[src/rtl/instructions_loader.sv]
// instructions_loader: receives a framed program image (SYNC, ADDR, LEN,
// data bytes, CHK) over a valid/ready byte stream and writes it into the
// instruction memory write port, stalling the CPU while a frame is loaded.
module instructions_loader #(
  parameter int unsigned TIMEOUT = 1000,
  parameter logic [7:0]  SYNC    = 8'hA5
) (
  input  logic       clock,
  input  logic       reset,
  input  logic [7:0] byte_in,
  input  logic       byte_valid,
  output logic       byte_ready,
  output logic       mem_we,
  output logic [7:0] mem_endereco,
  output logic [7:0] mem_dado,
  output logic       cpu_hold,
  output logic       busy,
  output logic       done,
  output logic       erro
);

  typedef enum logic [2:0] {
    S_IDLE,
    S_ADDR,
    S_LEN,
    S_DATA,
    S_CHK
  } state_t;

  state_t      state_q, state_d;
  logic [7:0]  addr_q, addr_d;
  logic [8:0]  cnt_q, cnt_d;
  logic [7:0]  sum_q, sum_d;
  logic [31:0] idle_q, idle_d;
  logic        ready_q;
  logic        we_q, we_d;
  logic [7:0]  maddr_q, maddr_d;
  logic [7:0]  mdata_q, mdata_d;
  logic        hold_q, hold_d;
  logic        done_q, done_d;
  logic        erro_q, erro_d;

  logic        xfer;
  logic [31:0] idle_inc;
  logic        timeout_hit;
  logic [7:0]  chk_sum;

  assign xfer     = byte_valid && ready_q;
  assign idle_inc = idle_q + 32'd1;
  assign chk_sum  = sum_q + byte_in;

  // Fires on the edge where the idle count would reach TIMEOUT; a transfer
  // in that same cycle always wins.
  assign timeout_hit = (TIMEOUT != 0) && (state_q != S_IDLE) && !xfer &&
                       (idle_inc == TIMEOUT);

  // State register.
  always_ff @(posedge clock) begin
    if (reset) state_q <= S_IDLE;
    else       state_q <= state_d;
  end

  // Next-state logic: advance one field per accepted byte, abort on timeout.
  always_comb begin
    state_d = state_q;
    if (timeout_hit) begin
      state_d = S_IDLE;
    end else if (xfer) begin
      case (state_q)
        S_IDLE: if (byte_in == SYNC) state_d = S_ADDR;
        S_ADDR: state_d = S_LEN;
        S_LEN:  state_d = S_DATA;
        S_DATA: if (cnt_q == 9'd1) state_d = S_CHK;
        S_CHK:  state_d = S_IDLE;
        default: state_d = S_IDLE;
      endcase
    end
  end

  // Datapath and registered-output next values.
  always_comb begin
    addr_d  = addr_q;
    cnt_d   = cnt_q;
    sum_d   = sum_q;
    idle_d  = '0;
    we_d    = 1'b0;
    maddr_d = maddr_q;
    mdata_d = mdata_q;
    hold_d  = hold_q;
    done_d  = 1'b0;
    erro_d  = erro_q;

    if ((state_q != S_IDLE) && !xfer && (TIMEOUT != 0)) idle_d = idle_inc;

    if (timeout_hit) begin
      idle_d = '0;
      erro_d = 1'b1;
    end

    if (xfer) begin
      case (state_q)
        S_IDLE: begin
          if (byte_in == SYNC) begin
            hold_d = 1'b1;
            erro_d = 1'b0;
            sum_d  = '0;
          end
        end
        S_ADDR: begin
          addr_d = byte_in;
          sum_d  = byte_in;
        end
        S_LEN: begin
          cnt_d = (byte_in == 8'h00) ? 9'd256 : {1'b0, byte_in};
          sum_d = chk_sum;
        end
        S_DATA: begin
          we_d    = 1'b1;
          maddr_d = addr_q;
          mdata_d = byte_in;
          addr_d  = addr_q + 8'd1;
          cnt_d   = cnt_q - 9'd1;
          sum_d   = chk_sum;
        end
        S_CHK: begin
          sum_d = chk_sum;
          if (chk_sum == 8'h00) begin
            done_d = 1'b1;
            hold_d = 1'b0;
          end else begin
            erro_d = 1'b1;
          end
        end
        default: ;
      endcase
    end
  end

  // Datapath and output registers.
  always_ff @(posedge clock) begin
    if (reset) begin
      addr_q  <= '0;
      cnt_q   <= '0;
      sum_q   <= '0;
      idle_q  <= '0;
      ready_q <= 1'b0;
      we_q    <= 1'b0;
      maddr_q <= '0;
      mdata_q <= '0;
      hold_q  <= 1'b0;
      done_q  <= 1'b0;
      erro_q  <= 1'b0;
    end else begin
      addr_q  <= addr_d;
      cnt_q   <= cnt_d;
      sum_q   <= sum_d;
      idle_q  <= idle_d;
      ready_q <= 1'b1;
      we_q    <= we_d;
      maddr_q <= maddr_d;
      mdata_q <= mdata_d;
      hold_q  <= hold_d;
      done_q  <= done_d;
      erro_q  <= erro_d;
    end
  end

  assign byte_ready   = ready_q;
  assign mem_we       = we_q;
  assign mem_endereco = maddr_q;
  assign mem_dado     = mdata_q;
  assign cpu_hold     = hold_q;
  assign busy         = (state_q != S_IDLE);
  assign done         = done_q;
  assign erro         = erro_q;

endmodule

[config.mk]
export PLATFORM = ihp-sg13g2
export DESIGN_NAME = instructions_loader
export DESIGN_NICKNAME = d
export VERILOG_FILES = /design/src/rtl/instructions_loader.sv
export SDC_FILE = /design/constraint.sdc
export NUM_CORES = 1
export LEC_CHECK = 0
export ABC_CLOCK_PERIOD_IN_PS = 2000
export CORE_UTILIZATION = 40
export CTS_BUF_LIST = sg13g2_buf_4
export DETAILED_ROUTE_END_ITERATION = 7
export DONT_BUFFER_PORTS = 1
export SETUP_SLACK_MARGIN = 0.15
export SLEW_MARGIN = 20
export SYNTH_ARGS = -nofsm -noshare
export SYNTH_HDL_FRONTEND = slang
export SYNTH_SLANG_ARGS = --single-unit
[constraint.sdc]
create_clock -name clock -period 2 [get_ports clock]
set_clock_uncertainty 0.05 [all_clocks]
set_input_delay 0 -clock clock [delete_from_list [all_inputs] [get_ports clock]]
set_output_delay 0 -clock clock [all_outputs]
set_load 0.05 [all_outputs]
==> results of run 1 <==
==> per-stage QoR <==
stage          power, mW  cells  hold slack [ns]  instance area (um2)
6_report            3.01    754           0.0222                10300
2_1_floorplan       2.29    698            0.156                 9730
5_1_grt             3.11    754           0.0160                10300
3_5_place_dp        2.27    680           0.0317                 9470
3_3_place_gp        2.27    680           0.0322                 9470
4_1_cts             3.02    737          0.00583                10200
==> worst max-delay path: cells and delay by family (launching register included) <==
family | cells | cell delay [ns]
buf+inv | 4 | 0.39
compound gates | 2 | 0.28
flops | 1 | 0.24
simple gates | 5 | 0.64
==> registers in the layout, indices dropped and copies added (netlist names) <==
name	count
mem_endereco	8
idle_q	32
addr_q	8
byte_ready	1
mem_we	1
cpu_hold	1
mem_dado	8
done	1
cnt_q	9
erro	1
state_q	3
sum_q	8
==> kinds of logic (layout without fill, tap and decap cells) <==
kind of cell,after synthesis,count (layout),share of synthesized area (%)
and+or+nand+nor,299,299,29.4
DFF,81,81,43.4
other,1,81,0.0793
xor gates and xnor gates,39,39,6.19
muxes,5,5,0.991
AOI/OAI and AO/OA,119,119,12.9
buffers and inverters,74,130,7.02
==> cell usage in the layout, fill, tap and decap left out, types with 21 or more instances in the layout <==
cell,synthesis,final
nand2_1,79,77
inv_1,20,35
o21ai_1,40,40
buf_1,44,47
a22oi_1,28,28
dlygate4sd3_1,0,23
nor2_1,61,61
dfrbpq_1,81,80
xnor2_1,21,21
nor3_1,22,21
tiehi,1,81
a21oi_1,39,39
==> worst max-delay path by stage <==
| stage | startpoint | to | slack [ns] | depth (start not counted) |
|---|---|---|---|---|
| floorplan | idle_q[11]$_SDFF_PP0_ | idle_q[11]$_SDFF_PP0_ | 0.43 | 10 |
| global route | idle_q[11]$_SDFF_PP0_ | idle_q[13]$_SDFF_PP0_ | 0.14 | 10 |
| CTS | idle_q[3]$_SDFF_PP0_ | idle_q[23]$_SDFF_PP0_ | 0.15 | 9 |
| finish | idle_q[11]$_SDFF_PP0_ | idle_q[13]$_SDFF_PP0_ | 0.28 | 11 |
| detailed placement | idle_q[0]$_SDFF_PP0_ | idle_q[23]$_SDFF_PP0_ | 0.10 | 8 |
| global placement | idle_q[0]$_SDFF_PP0_ | idle_q[24]$_SDFF_PP0_ | 0.15 | 8 |
==> where the power goes <==
part	switching, mW	internal, mW	total, mW
Sequential	0.000862	2.18	2.18
Clock	0.401	0.333	0.734
Combinational	0.0612	0.0312	0.0925
==> area by class of cell <==
cell class                 count  share of cell area [%]
tie                           81                    5.68
sequential                    81                    38.4
clock buffer                  17                    2.39
timing repair buffer          78                    7.68
clock inverter                15                   0.789
inverter                      20                    1.05
multi-input combinational    462                    44.0
==> metal layers <==
layer | up-vias | track usage, % | routed length, um
Metal1 | 2361 | - | -
Metal3 | 122 | 9.37 | 6680
Metal2 | 2002 | 18.6 | 10000
Metal5 | - | 0 | 0
Metal4 | 0 | 0 | 540
==> repair_timing <==
item | 4_1_cts | 5_1_grt
setup buffers | 2 | 12
gates resized for setup | 0 | 11
hold endpoints to repair | 51 | 0
pin swaps | 1 | 8
hold buffers | 23 | 0
endpoints found under the setup margin | 23 | 36
==> metrics.md, run 1 <==
| Metric | Value |
|---|---|
| GRT overflow | `0` |
| CP Capture Type | `flip-flop` |
| WL final | `17.2 mm` |
| Max-fanout violation count | `1` |
| Most used DFF post-synth | `dfrbpq_1` |
| Worst-Skew Late Latency | `0.31 ns` |
| Reg2reg setup slack | `0.28 ns` |
| Reg area | `3970 um2` |
| Worst R2R End | `idle_q[13]$_SDFF_PP0_` |
| Crit path cell chain | `nand4_1 > or4_1 > buf_1 > o21ai_1 > nand2_1 > a21o_2 > nand3b_1 > buf_4 > buf_1 > buf_1 > nor2_2` |
| Outcome | `finished with violations` |
| Cell with the most instances after synthesis | `dfrbpq_1` |
| Hold Vio Cnt, Final | `0` |
| CP max stage cell | `dfrbpq_1` |
| Final worst slack | `0.280 ns` |
| Slowest stage delay, CP | `approximately 0.24 ns` |
| WP data arrival | `1.86 ns` |
| CTS H-Tree Depth | `4` |
| R2R cell count | `11` |
| Actual slew at the worst max-slew pin | `0.306 ns` |
| Fill count | `roughly 1400` |
| Share of cells above drive strength 1 | `~7.4%` |
| Most used cell, CP | `buf_1` |
| Top post-synthesis cells by area | `dfrbpq_1, nand2_1, nor2_1` |
| Routability-driven placement congestion ratio | `0.436` |
| Tcrit/Tclk final | `86.0%` |
| Die area | `34700 um2` |
| Largest net degree at the start of global routing | `33` |
| Die Wd | `around 190 um` |
| Startpoint types | `flip-flop` |
| # rows | `39` |
| Synth warn | `1` |
| Top cell type by total area after synthesis | `dfrbpq_1` |
| HP Start | `byte_in[5]` |
| ANT nets after route | `0` |
| CTS tree | `done` |
| Pre-antenna DRT Iters | `4` |
| WHS Endpoint | `erro$_SDFF_PP0_` |
| Mapped Cells | `618` |
| Post-synthesis sequential area ratio | `between 40% and 50%` |
| Num CTS Buffers | `17` |
| GR Util All Layers | `6.74%` |
| Worst hold stages | `5` |
| Die H | `186 um` |
| Worst rel slew slack | `87.8%` |
| Synth top cells by count | `dfrbpq_1, nand2_1, nor2_1` |
| Vias in the first global route | `4279` |
| Io pins | `33` |
| Fin crit period | `1.72 ns` |
| Initial antenna violation count | `0` |
| Share of the synthesized area in the top cell type | `43.4%` |
| Initial DRC count | `376` |
| Leakage | `775 nW` |
| WL/cell | `22.8 um` |
| Average cell area after synthesis | `approximately 15 um2` |
| DPL Wire Length | `11.9 mm` |
| Critical R2R Launch | `idle_q[11]$_SDFF_PP0_` |
| Tap Cells | `0` |
| CP required | `2.14 ns` |
| RSZ-0062 raised after global routing | `no` |
| Max-slew violations | `0` |
| Post-Syn Area | `a little over 9000 um2` |
| Critical Path Fanout Max | `7` |
| Ant diodes | `0` |
| Final setup TNS | `0 ns` |
| Max VDD drop | `8.07 mV` |
| Final nets | `752` |
| Endpoints failing setup | `0` |
| Kind of critical path | `flip-flop to flip-flop` |
| Area Growth Syn to Fin | `13.0%` |
| DR vias | `4485` |
| Reg clk slew, reported paths | `0.05 ns` |
| Core box area | `22200 um2` |
| Fmax | `0.581 GHz` |
| Number of max-cap violations | `0` |
| Worst slack, placed | `a little over 0.1 ns` |
| Clk sinks | `about 80` |
| Root buf cell | `buf_4` |
| Pwr Density | `291 nW/um2` |
| DRC viols | `0` |
| Unique masters post-synth | `34` |
| Min-Delay Path Class | `input port to flip-flop` |
| Failing checks | `fanout limit` |
| Global-route wire length before repair | `27.1 mm` |
| FF+latch count, synth | `81` |
| Final Util | `between 40% and 50%` |
| Initial Utilization | `about two fifths` |
| Vias per cell | `a little under 6` |
| Number of port buffers | `0` |
| Multi-input gate area in the final layout | `4560 um2` |
| Clock buffer depth | `2` |
Power figures use the tool's default switching activity.
==> run 2: changes to the inputs <==
==> constraint.sdc (replaced) <==
create_clock -name clock -period 2 [get_ports clock]
set_clock_uncertainty 0.05 [all_clocks]
set_input_delay 0 -clock clock [delete_from_list [all_inputs] [get_ports clock]]
set_output_delay 0 -clock clock [all_outputs]
set_load 0.02 [all_outputs]
==> metrics.md, run 2 (synthesis gave the netlist of run 1 again) <==
| Metric | Value |
|---|---|
| Outcome | `finished with violations (unchanged)` |
| Failing checks | `fanout limit (unchanged)` |
| Worst hold slack | `0.0216 ns (was 0.0222 ns)` |
| Leakage | `787 nW (was 775 nW)` |
| HP Start | `byte_in[0] (was byte_in[5])` |
| # rows | `39 (unchanged)` |
| Die H | `186 um (unchanged)` |
| Critical R2R Launch | `idle_q[0]$_SDFF_PP0_ (was idle_q[11]$_SDFF_PP0_)` |
| GR Util All Layers | `6.53% (was 6.74%)` |
| Die Wd | `186 um (unchanged)` |
| Worst-Skew Late Latency | `0.31 ns (about the same)` |
| RSZ-0062 raised after global routing | `no (unchanged)` |
| Vias in the first global route | `4283 (was 4279)` |
| Hold Vio Cnt, Final | `0 (unchanged)` |
| Actual slew at the worst max-slew pin | `0.378 ns (was 0.306 ns)` |
| Worst setup startpoint | `idle_q[0]$_SDFF_PP0_ (was idle_q[11]$_SDFF_PP0_)` |
| Fmax | `0.585 GHz (was 0.581 GHz)` |
| Clock network fraction of total power | `24.4% (about the same)` |
| Final worst slack | `0.291 ns (was 0.280 ns)` |
| Clock buffer depth | `2 (unchanged)` |
| Global-route wire length before repair | `26.5 mm (was 27.1 mm)` |
| Switching Fraction | `15.5% (was 15.4%)` |
| Routability-driven placement congestion ratio | `0.436 (about the same)` |
| Fin crit period | `1.71 ns (was 1.72 ns)` |
| Max VDD drop | `4.48 mV (was 8.07 mV)` |
| Fin cells | `734 (was 754)` |
| Max reg flops | `32 (unchanged)` |
| Fill count | `1356 (was 1352)` |
| Worst rel slew slack | `84.9% (was 87.8%)` |
| Tap Cells | `0 (unchanged)` |
| Max-fanout violation count | `1 (unchanged)` |
| DRC viols | `0 (unchanged)` |
| Clk sinks | `81 (unchanged)` |
| CP max stage cell | `dfrbpq_1 (unchanged)` |
| CP Capture Type | `flip-flop (unchanged)` |
| GRT overflow | `0 (unchanged)` |
| Final setup TNS | `0 ns (unchanged)` |
| ANT nets after route | `0 (unchanged)` |
| Number of max-cap violations | `0 (unchanged)` |
| WP data arrival | `1.85 ns (was 1.86 ns)` |
| Sw power | `0.467 mW (was 0.463 mW)` |
| DPL Wire Length | `11.6 mm (was 11.9 mm)` |
| Startpoint types | `flip-flop (unchanged)` |
| Commonest cells after routing, fill and taps aside | `dfrbpq_1, tiehi, nand2_1 (was tiehi, dfrbpq_1, nand2_1)` |
| Final nets | `732 (was 752)` |
| DR vias | `4462 (was 4485)` |
| Vias per cell | `6.08 (was 5.95)` |
| Largest register by flop count | `idle_q (unchanged)` |
| WL final | `16.5 mm (was 17.2 mm)` |
| Kind of critical path | `flip-flop to flip-flop (unchanged)` |
| Part of the power in combinational logic | `3.1% (about the same)` |
| Endpoints failing setup | `0 (unchanged)` |
| CP required | `2.14 ns (about the same)` |
| Die area | `34700 um2 (unchanged)` |
| Initial antenna violation count | `0 (unchanged)` |
| Cell internal pwr | `2.55 mW (about the same)` |
| Most used cell, CP | `buf_4 (was buf_1)` |
| Max-slew violations | `0 (unchanged)` |
| Number of port buffers | `0 (unchanged)` |
| Largest net degree at the start of global routing | `45 (was 33)` |
| Slowest stage delay, CP | `0.24 ns (about the same)` |
| Critical Path Fanout Max | `8 (was 7)` |
| CTS H-Tree Depth | `4 (unchanged)` |
| Area Growth Syn to Fin | `10.4% (was 13.0%)` |
| Reg clk slew, reported paths | `0.05 ns (about the same)` |
| Tcrit/Tclk final | `85.5% (was 86.0%)` |
| Io pins | `33 (unchanged)` |
| Initial DRC count | `272 (was 376)` |
| Pre-antenna DRT Iters | `4 (unchanged)` |
| Pwr Density | `298 nW/um2 (was 291 nW/um2)` |
| CTS tree | `done (unchanged)` |
| Num CTS Buffers | `17 (unchanged)` |
| Worst slack, placed | `0.0189 ns (was 0.103 ns)` |
| Dpl cells | `677 (was 680)` |
| Initial Utilization | `41.2% (unchanged)` |
| Biggest regs | `idle_q x32, cnt_q x9 (unchanged)` |
| Ant diodes | `0 (unchanged)` |
| WL/cell | `22.4 um (was 22.8 um)` |
| Min-Delay Path Class | `input port to flip-flop (unchanged)` |
| Reg power frac | `72.5% (about the same)` |
| Share of cells above drive strength 1 | `6.27% (was 7.43%)` |
| Root buf cell | `buf_4 (unchanged)` |
| Core box area | `22200 um2 (unchanged)` |
| Crit path cell chain | `and3_1 > nand4_1 > or2_1 > a221oi_1 > a21o_2 > nand3b_1 > buf_4 > buf_4 > nor2_1 (was nand4_1 > or4_1 > buf_1 > o21ai_1 > nand2_1 > a21o_2 > nand3b_1 > buf_4 > buf_1 > buf_1 > nor2_2)` |
==> run 2: cell types whose count changed in the layout (fill, tap and decap cells not counted), sizes merged <==
| cell | previous run | this run |
|---|---|---|
| dlygate4sd3 | 23 | 12 |
| buf | 72 | 63 |
==> run 2: power groups by stage <==
stage / Sequential (mW) / Combinational, mW / Clock, mW
2_1_floorplan: 2.21 / 0.0699 / 0
3_3_place_gp: 2.21 / 0.0557 / 0
3_5_place_dp: 2.21 / 0.0568 / 0
4_1_cts: 2.18 / 0.0872 / 0.763
6_report: 2.18 / 0.0946 / 0.735
5_1_grt: 2.18 / 0.107 / 0.823
==> run 2: cell type report <==
cell class	count	area [um2]	share of cell area [%]
Clock buffer	17	247	2.44
Clock inverter	15	81.6	0.808
Inverter	20	109	1.08
Multi-Input combinational cell	462	4540	44.9
Sequential cell	81	3970	39.3
Tie cell	81	588	5.82
Timing Repair Buffer	58	577	5.71
==> run 2: final timing paths <==
| check | endpoint | slack [ns] | cells after the start |
|---|---|---|---|
| worst min-delay path | state_q[0]$_SDFFE_PP0P_ | 0.02 | 5 |
| worst max register to register | idle_q[23]$_SDFF_PP0_ | 0.29 | 9 |
| worst max-delay path | idle_q[23]$_SDFF_PP0_ | 0.29 | 9 |
| worst min register to register | mem_endereco[7]$_SDFFE_PP0P_ | 0.27 | 2 |
==> run 2: through the flow <==
step | area, um2 | total power, mW | utilization, %
2_1_floorplan | 9730 | 2.28 | -
3_3_place_gp | 9480 | 2.27 | 42.7
3_5_place_dp | 9480 | 2.27 | 42.7
4_1_cts | 10000 | 3.03 | 45.1
5_1_grt | 10100 | 3.11 | 45.5
6_report | 10100 | 3.01 | 45.5
==> run 2: routing by layer <==
| metal | GRT usage [%] | vias to the layer above | routed length [um] |
|---|---|---|---|
| Metal4 | 0 | 2 | 516 |
| Metal1 | - | 2320 | - |
| Metal2 | 17.3 | 2019 | 9270 |
| Metal5 | 0 | - | 6 |
| Metal3 | 9.63 | 121 | 6670 |
==> run 2: worst max-delay path: cells and delay by family (launching register included) <==
kind	cells	cell delay [ns]
AOI/OAI and AO/OA	2	0.36
buffers and inverters	2	0.27
DFF	1	0.24
and+or+nand+nor	5	0.68
==> run 2: repair_timing <==
item	in CTS	in global routing
pin swaps	1	5
hold endpoints to repair	50	0
setup buffers	1	5
gates cloned	0	0
hold buffers	12	0
gates resized for setup	0	0
endpoints found under the setup margin	31	31
==> run 3: changes to the inputs <==
--- a/config.mk
+++ b/config.mk
@@ -10,6 +10,7 @@
 export CTS_BUF_LIST = sg13g2_buf_4
 export DETAILED_ROUTE_END_ITERATION = 7
 export DONT_BUFFER_PORTS = 1
+export PLACE_DENSITY = 0.6
 export SETUP_SLACK_MARGIN = 0.15
 export SLEW_MARGIN = 20
 export SYNTH_ARGS = -nofsm -noshare
==> metrics.md, run 3 (synthesis gave the netlist of run 1 again) <==
| Metric | Value |
|---|---|
| GRT overflow | `0 (unchanged)` |
| Worst R2R End | `state_q[0]$_SDFFE_PP0P_ (was idle_q[23]$_SDFF_PP0_)` |
| Tap Cells | `0 (unchanged)` |
| DPL Wire Length | `11.7 mm (was 11.6 mm)` |
| Fin cells | `762 (was 734)` |
| Clock network fraction of total power | `24.1% (was 24.4%)` |
| # rows | `39 (unchanged)` |
| DRC viols | `0 (unchanged)` |
| Pwr Density | `283 nW/um2 (was 298 nW/um2)` |
| Worst hold slack | `0.0230 ns (was 0.0216 ns)` |
| Die H | `186 um (unchanged)` |
| Global-route wire length before repair | `27.7 mm (was 26.5 mm)` |
| R2R cell count | `7 (was 9)` |
| Worst setup startpoint | `idle_q[12]$_SDFF_PP0_ (was idle_q[0]$_SDFF_PP0_)` |
| Die area | `34700 um2 (unchanged)` |
| Reg clk slew, reported paths | `0.05 ns (about the same)` |
| Worst rel slew slack | `87.0% (was 84.9%)` |
| Slowest stage delay, CP | `0.40 ns (was 0.24 ns)` |
| CP Capture Type | `flip-flop (unchanged)` |
| Final Util | `47.6% (was 45.5%)` |
| CTS tree | `done (unchanged)` |
| Vias per cell | `5.82 (was 6.08)` |
| Critical Path Fanout Max | `4 (was 8)` |
| WL/cell | `22.5 um (was 22.4 um)` |
| Share of cells above drive strength 1 | `8.01% (was 6.27%)` |
| Leakage | `764 nW (was 787 nW)` |
| Part of the power in combinational logic | `2.8% (was 3.1%)` |
| Failing checks | `fanout limit (unchanged)` |
| Ant diodes | `0 (unchanged)` |
| Critical R2R Launch | `idle_q[12]$_SDFF_PP0_ (was idle_q[0]$_SDFF_PP0_)` |
| Initial antenna violation count | `0 (unchanged)` |
| Largest net degree at the start of global routing | `32 (was 45)` |
| Reg power frac | `73.0% (was 72.5%)` |
| Die Wd | `186 um (unchanged)` |
| Commonest non-fill, non-tap cell in the layout | `tiehi` |
| Number of port buffers | `0 (unchanged)` |
| Endpoints failing setup | `0 (unchanged)` |
| ANT nets after route | `0 (unchanged)` |
| Fin crit period | `1.76 ns (was 1.71 ns)` |
| Num CTS Buffers | `17 (unchanged)` |
| Actual slew at the worst max-slew pin | `0.327 ns (was 0.378 ns)` |
| WL final | `17.1 mm (was 16.5 mm)` |
| GR Util All Layers | `6.86% (was 6.53%)` |
| CP Depth | `7 (was 9)` |
| Crit path cell chain | `nand4_1 > or4_1 > or2_1 > a221oi_1 > a21o_2 > dlygate4sd3_1 > nor2_1 (was and3_1 > nand4_1 > or2_1 > a221oi_1 > a21o_2 > nand3b_1 > buf_4 > buf_4 > nor2_1)` |
| Worst setup path end | `state_q[0]$_SDFFE_PP0P_ (was idle_q[23]$_SDFF_PP0_)` |
| Core box area | `22200 um2 (unchanged)` |
| DR vias | `4433 (was 4462)` |
| WP data arrival | `1.89 ns (was 1.85 ns)` |
| Root buf cell | `buf_4 (unchanged)` |
| RSZ-0062 raised after global routing | `yes (was no)` |
| Switching Fraction | `14.9% (was 15.5%)` |
| Largest register by flop count | `idle_q (unchanged)` |
| Clk sinks | `81 (unchanged)` |
| Initial DRC count | `293 (was 272)` |
| Final setup TNS | `0 ns (unchanged)` |
| Max reg flops | `32 (unchanged)` |
| Outcome | `finished with violations (unchanged)` |
| Clock buffer depth | `2 (unchanged)` |
| Startpoint types | `flip-flop (unchanged)` |
| Pre-antenna DRT Iters | `4 (unchanged)` |
| Fill count | `1356 (unchanged)` |
| Max-fanout violation count | `1 (unchanged)` |
| Final nets | `760 (was 732)` |
| Reg area | `3970 um2 (about the same)` |
| Commonest cells after routing, fill and taps aside | `tiehi, dfrbpq_1, nand2_1 (was dfrbpq_1, tiehi, nand2_1)` |
| Fmax | `0.569 GHz (was 0.585 GHz)` |
| Hold Vio Cnt, Final | `0 (unchanged)` |
| Vias in the first global route | `4402 (was 4283)` |
| CP max stage cell | `dlygate4sd3_1 (was dfrbpq_1)` |
| Routability-driven placement congestion ratio | `0.436 (unchanged)` |
| CTS H-Tree Depth | `4 (unchanged)` |
| Min-Delay Path Class | `input port to flip-flop (unchanged)` |
| Number of max-cap violations | `0 (unchanged)` |
| Area Growth Syn to Fin | `15.7% (was 10.4%)` |
| CP required | `2.13 ns (was 2.14 ns)` |
| Tot Pwr | `2.99 mW (was 3.01 mW)` |
| Max VDD drop | `3.11 mV (was 4.48 mV)` |
| Kind of critical path | `flip-flop to flip-flop (unchanged)` |
| Worst-Skew Late Latency | `0.30 ns (was 0.31 ns)` |
| Tcrit/Tclk final | `87.9% (was 85.5%)` |
| CP top delay family | `simple AND/OR/NAND/NOR gates (unchanged)` |
| Initial Utilization | `41.2% (unchanged)` |
| Sw power | `0.444 mW (was 0.467 mW)` |
| Io pins | `33 (unchanged)` |
| Cell internal pwr | `2.55 mW (about the same)` |
| Biggest regs | `idle_q x32, cnt_q x9 (unchanged)` |
| Dpl cells | `676 (was 677)` |
| Buffers & Inverters on Critical Path | `1 (was 2)` |
| Max-slew violations | `0 (unchanged)` |
| Multi-input gate area in the final layout | `4560 um2 (was 4540 um2)` |
| Reg2reg setup slack | `0.24 ns (was 0.29 ns)` |
run 3: cell types whose count changed in the layout (fill, tap and decap cells not counted), moves of 2 or more:
| cell | before | now |
|---|---|---|
| buf_2 | 0 | 7 |
| nand2_2 | 1 | 3 |
| buf_8 | 2 | 0 |
| nand2_1 | 79 | 77 |
| dfrbpq_1 | 81 | 78 |
| dfrbpq_2 | 0 | 3 |
| buf_1 | 42 | 35 |
| dlygate4sd3_1 | 12 | 41 |
run 3: power groups by stage:
stage                     clock [mW]  sequential, mW  combinational (mW)
after global placement             0            2.21              0.0557
after floorplan                    0            2.21              0.0699
after global routing           0.822            2.18              0.0941
after CTS                      0.762            2.18              0.0790
final                          0.722            2.19              0.0838
after detailed placement           0            2.21              0.0567
run 3: how the worst min path moves through the flow:
| stage | from | end | slack (ns) | cells past startpoint |
|---|---|---|---|---|
| detailed placement | reset | sum_q[1]$_SDFFE_PP0P_ | 0.03 | 1 |
| global route | byte_in[0] | state_q[0]$_SDFFE_PP0P_ | 0.03 | 5 |
| CTS | byte_in[5] | erro$_SDFF_PP0_ | 0.005 | 5 |
| global placement | reset | erro$_SDFF_PP0_ | 0.04 | 1 |
| finish | byte_in[5] | erro$_SDFF_PP0_ | 0.02 | 5 |
| floorplan | done$_SDFF_PP0_ | done | 0.14 | 0 |
run 3: worst min-delay path: cells and delay by family:
| kind | cells | cell delay, ns |
|---|---|---|
| simple gates | 3 | 0.20 |
| compound gates | 2 | 0.13 |
run 3: what timing repair did:
item                       CTS  global route
setup buffers                0            11
hold buffers                41             0
gates resized for setup      3            16
setup endpoints to repair   29            57
pin swaps                    1             9
hold endpoints to repair    52             0
run 3: through the flow:
stage | instance area [um2] | setup slack, ns
2_1_floorplan | 9730 | 0.435
3_3_place_gp | 9430 | 0.126
3_5_place_dp | 9430 | 0.0703
4_1_cts | 10400 | 0.170
5_1_grt | 10600 | 0.129
6_report | 10600 | 0.241
run 3: per-layer routing:
metal   vias to the layer above  wire (um)  track usage [%]
Metal1                     2363          -                -
Metal5                        -          0                0
Metal2                     1954       9430             18.3
Metal3                      116       6900             10.0
Metal4                        0        787                0
run 3: cell type report:
class / instances / area share, %
multi-input cells: 462 / 43.1
inverters: 20 / 1.03
tie cells: 81 / 5.55
flip-flops and latches: 81 / 37.5
clock inverters: 15 / 0.771
repair buffers: 86 / 9.73
clock buffers: 17 / 2.33
